==> src/rtl/seq_det_pkg.sv <==
// Shared definitions for the serial sequence detector: controller state
// encoding and the default pattern/counter widths.
package seq_det_pkg;

    localparam int DEF_PAT_W = 8;
    localparam int DEF_CNT_W = 8;

    typedef enum logic [1:0] {
        IDLE  = 2'd0,
        ARMED = 2'd1,
        RUN   = 2'd2,
        DONE  = 2'd3
    } state_t;

    // True when a requested pattern length can be held by a PAT_W-bit window.
    function automatic logic len_legal(input int len, input int pat_w);
        return (len >= 1) && (len <= pat_w);
    endfunction

endpackage

==> src/rtl/seq_matcher.sv <==
// Shift window, fill tracking and pattern compare for the sequence detector.
// hit is combinational and describes the bit being shifted in this cycle, so
// the controller can register it into a match pulse one cycle later.
module seq_matcher
    import seq_det_pkg::*;
#(
    parameter int PAT_W = DEF_PAT_W,
    parameter int LEN_W = $clog2(DEF_PAT_W) + 1
) (
    input  logic             clk,
    input  logic             rst,
    input  logic             clear,
    input  logic             in,
    input  logic             in_valid,
    input  logic [PAT_W-1:0] pattern,
    input  logic [LEN_W-1:0] len,
    input  logic             overlap,
    output logic             hit
);

    localparam logic [LEN_W-1:0] FILL_MAX = LEN_W'(PAT_W);

    logic [PAT_W-1:0] win;
    logic [LEN_W-1:0] fill;
    logic [PAT_W-1:0] win_shift;
    logic [LEN_W-1:0] fill_inc;
    logic [PAT_W-1:0] mask;

    // Post-shift window/fill and the masked compare against the low len bits.
    always_comb begin
        win_shift = {win[PAT_W-2:0], in};
        fill_inc  = (fill == FILL_MAX) ? fill : fill + LEN_W'(1);
        mask      = '0;
        for (int i = 0; i < PAT_W; i++) begin
            mask[i] = (i < int'(len));
        end
        hit = in_valid && (fill_inc >= len) &&
              ((win_shift & mask) == (pattern & mask));
    end

    // Window state: cleared on reset/start, shifts on each qualified bit.
    // A non-overlapping match empties the fill so the next match needs a
    // fully fresh set of len bits.
    always_ff @(posedge clk) begin
        if (rst || clear) begin
            win  <= '0;
            fill <= '0;
        end else if (in_valid) begin
            win  <= win_shift;
            fill <= (hit && !overlap) ? '0 : fill_inc;
        end
    end

endmodule

==> src/rtl/seq_det_ctrl.sv <==
// Serial sequence detector controller: configuration handshake, the
// IDLE/ARMED/RUN/DONE state machine and the saturating match counter.
// The shift window and comparator live in seq_matcher.
module seq_det_ctrl
    import seq_det_pkg::*;
#(
    parameter int PAT_W = DEF_PAT_W,
    parameter int CNT_W = DEF_CNT_W
) (
    input  logic                   clk,
    input  logic                   rst,
    input  logic                   cfg_valid,
    output logic                   cfg_ready,
    input  logic [PAT_W-1:0]       cfg_pattern,
    input  logic [$clog2(PAT_W):0] cfg_len,
    input  logic                   cfg_overlap,
    input  logic [CNT_W-1:0]       cfg_target,
    input  logic                   start,
    input  logic                   abort,
    input  logic                   in,
    input  logic                   in_valid,
    output logic                   match,
    output logic [CNT_W-1:0]       match_count,
    output logic                   busy,
    output logic                   done,
    output logic                   cfg_err
);

    localparam int               LEN_W   = $clog2(PAT_W) + 1;
    localparam logic [CNT_W-1:0] CNT_MAX = '1;

    state_t           state;
    logic [PAT_W-1:0] pattern_q;
    logic [LEN_W-1:0] len_q;
    logic             overlap_q;
    logic [CNT_W-1:0] target_q;

    logic             cfg_ok;
    logic             start_go;
    logic             run_bit;
    logic             hit;
    logic [CNT_W-1:0] count_inc;
    logic             reach;

    // Decode of this cycle's requests against the current state. abort
    // suppresses everything else; in DONE a pending cfg takes precedence
    // over start.
    always_comb begin
        cfg_ok    = len_legal(int'(cfg_len), PAT_W);
        start_go  = !abort && start &&
                    ((state == ARMED) || ((state == DONE) && !cfg_valid));
        run_bit   = in_valid && !abort && (state == RUN);
        count_inc = (match_count == CNT_MAX) ? match_count : match_count + CNT_W'(1);
        reach     = (target_q != '0) && (count_inc == target_q);
    end

    seq_matcher #(
        .PAT_W (PAT_W),
        .LEN_W (LEN_W)
    ) u_matcher (
        .clk      (clk),
        .rst      (rst),
        .clear    (start_go),
        .in       (in),
        .in_valid (run_bit),
        .pattern  (pattern_q),
        .len      (len_q),
        .overlap  (overlap_q),
        .hit      (hit)
    );

    // Controller FSM with registered status outputs and config latching.
    always_ff @(posedge clk) begin
        if (rst) begin
            state       <= IDLE;
            cfg_ready   <= 1'b1;
            busy        <= 1'b0;
            done        <= 1'b0;
            match       <= 1'b0;
            cfg_err     <= 1'b0;
            match_count <= '0;
            pattern_q   <= '0;
            len_q       <= '0;
            overlap_q   <= 1'b0;
            target_q    <= '0;
        end else begin
            match   <= 1'b0;
            cfg_err <= 1'b0;
            case (state)
                IDLE: begin
                    if (!abort && cfg_valid) begin
                        if (cfg_ok) begin
                            pattern_q <= cfg_pattern;
                            len_q     <= cfg_len;
                            overlap_q <= cfg_overlap;
                            target_q  <= cfg_target;
                            state     <= ARMED;
                            cfg_ready <= 1'b0;
                        end else begin
                            cfg_err <= 1'b1;
                        end
                    end
                end
                ARMED: begin
                    if (abort) begin
                        state     <= IDLE;
                        cfg_ready <= 1'b1;
                    end else if (start) begin
                        state       <= RUN;
                        busy        <= 1'b1;
                        match_count <= '0;
                    end
                end
                RUN: begin
                    if (abort) begin
                        state     <= IDLE;
                        busy      <= 1'b0;
                        cfg_ready <= 1'b1;
                    end else if (hit) begin
                        match       <= 1'b1;
                        match_count <= count_inc;
                        if (reach) begin
                            state     <= DONE;
                            busy      <= 1'b0;
                            done      <= 1'b1;
                            cfg_ready <= 1'b1;
                        end
                    end
                end
                DONE: begin
                    if (abort) begin
                        state <= IDLE;
                        done  <= 1'b0;
                    end else if (cfg_valid) begin
                        if (cfg_ok) begin
                            pattern_q <= cfg_pattern;
                            len_q     <= cfg_len;
                            overlap_q <= cfg_overlap;
                            target_q  <= cfg_target;
                            state     <= ARMED;
                            done      <= 1'b0;
                            cfg_ready <= 1'b0;
                        end else begin
                            cfg_err <= 1'b1;
                        end
                    end else if (start) begin
                        state       <= RUN;
                        done        <= 1'b0;
                        busy        <= 1'b1;
                        cfg_ready   <= 1'b0;
                        match_count <= '0;
                    end
                end
                default: begin
                    state     <= IDLE;
                    busy      <= 1'b0;
                    done      <= 1'b0;
                    cfg_ready <= 1'b1;
                end
            endcase
        end
    end

endmodule
==> config.mk <==
export PLATFORM = ihp-sg13g2
export DESIGN_NAME = seq_det_ctrl
export DESIGN_NICKNAME = d
export VERILOG_FILES = /design/src/rtl/seq_det_pkg.sv /design/src/rtl/seq_matcher.sv /design/src/rtl/seq_det_ctrl.sv
export SDC_FILE = /design/constraint.sdc
export NUM_CORES = 1
export LEC_CHECK = 0
export BUFFER_PORTS_ARGS = -buffer_cell sg13g2_buf_4
export CAP_MARGIN = 25
export CORE_MARGIN = 20
export CORE_UTILIZATION = 40
export CTS_CLUSTER_SIZE = 7
export DETAILED_ROUTE_END_ITERATION = 12
export GPL_TIMING_DRIVEN = 1
export SYNTH_ARGS = -nofsm -noshare
export SYNTH_HDL_FRONTEND = slang
export SYNTH_SLANG_ARGS = --single-unit
==> constraint.sdc <==
create_clock -name clk -period 2 [get_ports clk]
set_input_delay 0.1 -clock clk [delete_from_list [all_inputs] [get_ports clk]]
set_output_delay 0.1 -clock clk [all_outputs]
set_load 0.005 [all_outputs]
==> impl_metrics.yaml <==
cts:
  cts_buffer_depth: 2
  ctsHoldBuffers: 0
  cts_resized: 0
  cts_tree: "built"
  clockRootBuffer: "buf_4"
  clkSinkCount: 47
  clk_pin_slew_ns: 0.05
  clkLatencyLatePin_ns: 0.23
  postCtsSetupBuffers: 0
  cts_buffers: 9
  htreeDepth: 3
cells_and_area:
  final_nets: 508
  fillers: 805
  layout.cells.non_filler: 479
  drive_gt1_share_pct: 12.5
  finish.utilization_pct: 48.9
  syn_to_final_growth_pct: 18.3
  final_cell_mix: "70 x nand2_1, 49 x a21oi_1, 49 x buf_4, 47 x dfrbpq_1, 47 x tiehi"
  antenna_cells: 0
  layout_commonest_cell: "nand2_1"
  regArea_um2: 2300
  multi_input_area_um2: 2810
critical_path:
  critPathKind: "reg -> reg"
  r2r_start: "match_count[1]"
  cp_max_fo: 8
  rr_endpoint: "cfg_ready"
  worstSetupStartpointType: "flop"
  r2r_cells: 10
  cp_data_required_time_ns: 2.12
  r2r_slack_ns: 0.20
  cp-end-kind: "flop"
  crit_arrival_ns: 1.92
global_routing:
  grt_pass1_vias: 2850
  overflow: 0
  grt_max_degree: 9
  antenna_found_initial: 0
  grt_use_total_pct: 5.92
  grt_pass1_wl_um: 16600
floorplan:
  rows: 30
  dieArea_um2: 24600
  tap_cells: 0
  ios: 41
  die_h_um: 157
  coreArea_um2: 13200
  die_w_um: 157
  start_util_pct: 41.3
power:
  leakagePower_nw: 444
  power.ir.vdd_worst_v: 0.0102
  power_density_nw_per_um2: 281
sta:
  slew_headroom_pct: 83.7
  min_period_over_period_pct: 90.2
  fanout_violations: 0
  rsz0062_at_grt: "no"
  worst_pin_slew_ns: 0.408
  drv_slew: 0
  period_needed_ns: 1.80
  fin_setup_tns_ns: 0
  setup_viol: 0
  finalHoldViolations: 0
  fmax_ghz: 0.554
  setup_ws_ns: 0.196
  clock_skew_ns: 0.00636
synthesis:
  synth.area.top_cells: "dfrbpq_1 42%, nand2_1 9.3%, a21oi_1 8.1%"
  synth_top_cell_by_area: "dfrbpq_1"
  seq_area_frac_synth_pct: 42.1
  synthDistinctLibCells: 35
  syn_area_um2: 5470
  syn-instance-count: 376
  yosysTopAreaCellShare_pct: 42.1
  synth-main-ff-cell: "dfrbpq_1"
  avgSynthCellArea_um2: 14.5
  synth_warnings: 1
  ys_ff_latch: 47
outcome:
  outcome: "complete, no violations"
routing:
  wl_metal3_um: 4990
  drtAntennaViolNets: 0
  drtIter0Drc: 148
  wl_metal4_um: 286
  wl_per_cell_um: 21.7
  routed.top_layer: "Metal5"
  wirelength_um: 10400
  drc_errors: 0
  wl_metal2_um: 5080
  vias: 2759
  first_pass_iters: 4
  viasPerCell: 5.76
place:
  preCtsSetupSlack_ns: 0.206
  dp.cells: 467
  globalplace.congestion: 0.510
  dp_hpwl_um: 8220
  portBuffers: 40
hold_path:
  min_path_type: "in -> reg"
  holdPathStages: 3
  min_from: "cfg_pattern[3]"
  min_to: "pattern_q[3]"
job:
  drv_cap: 0
==> cell families (layout without fill, tap and decap cells) <==
group / after synthesis / in the layout / synth area share, %
and+or+nand+nor: 182 / 182 / 29.8
AOI/OAI and AO/OA: 94 / 94 / 16.7
DFF: 47 / 47 / 42.1
buffers and inverters: 35 / 92 / 6.41
xor gates and xnor gates: 13 / 13 / 3.45
muxes: 4 / 4 / 1.36
other: 1 / 47 / 0.133
==> Yosys cell counts, types with 11 or more instances <==
cell / instances
o21ai_1: 25
dfrbpq_1: 47
buf_1: 12
a21oi_1: 49
and2_1: 11
a22oi_1: 11
nor2b_1: 14
inv_1: 12
nand2_1: 70
nor3_1: 13
nor2_1: 16
==> metal layers <==
| metal | vias to the layer above | global-route usage, % |
|---|---|---|
| Metal5 | - | 0 |
| Metal4 | 2 | 0 |
| Metal3 | 56 | 10.1 |
| Metal2 | 1210 | 14.0 |
| Metal1 | 1491 | - |
==> metrics by stage <==
step                hold WS (ns)  power (mW)  area (um^2)
CTS                      0.00361        1.83         6440
global placement           0.252        1.46         6300
global route             0.00179        1.88         6470
finish                    0.0328        1.82         6470
floorplan                  0.160        1.40         5800
detailed placement         0.256        1.46         6300
==> worst max-delay path: stages, from the launching register on <==
cell and delay [ns]:
dfrbpq_1 0.20, buf_1 0.17, and3_1 0.20, buf_1 0.14, nand4_1 0.15, a22oi_1 0.12, nor4_2 0.07, nor4_2 0.13
nand3b_1 0.19, a22oi_1 0.14, mux2_1 0.17
==> state kept, by name, indices dropped and copies added, names as in the netlist <==
register and count:
busy 1, cfg_err 1, cfg_ready 1, done 1
len_q 4, match 1, match_count 8, overlap_q 1
pattern_q 8, state 2, target_q 8, u_matcher.fill 4
u_matcher.win 7
==> worst max path at each step <==
stage	from	endpoint	depth (start not counted)	slack, ns
finish	match_count[1]	cfg_ready	10	0.20
global route	match_count[3]	cfg_ready	8	0.07
CTS	match_count[3]	cfg_ready	8	0.19
detailed placement	match_count[3]	cfg_ready	8	0.21
global placement	match_count[3]	cfg_ready	8	0.24
floorplan	match_count[1]	cfg_ready	10	0.39
==> power by group <==
part / internal [mW] / switching (mW)
sequential: 1.29 / 0.0131
clock: 0.167 / 0.206
combinational: 0.0650 / 0.0724
total: 1.52 / 0.292
==> final cells by class <==
cell class / instances / share of cell area (%)
multi-input combinational: 293 / 43.4
sequential: 47 / 35.6
timing repair buffer: 70 / 12.6
tie: 47 / 5.27
clock buffer: 9 / 2.02
inverter: 12 / 1.01
clock inverter: 1 / 0.0842
(Power assumes the default switching activity.)
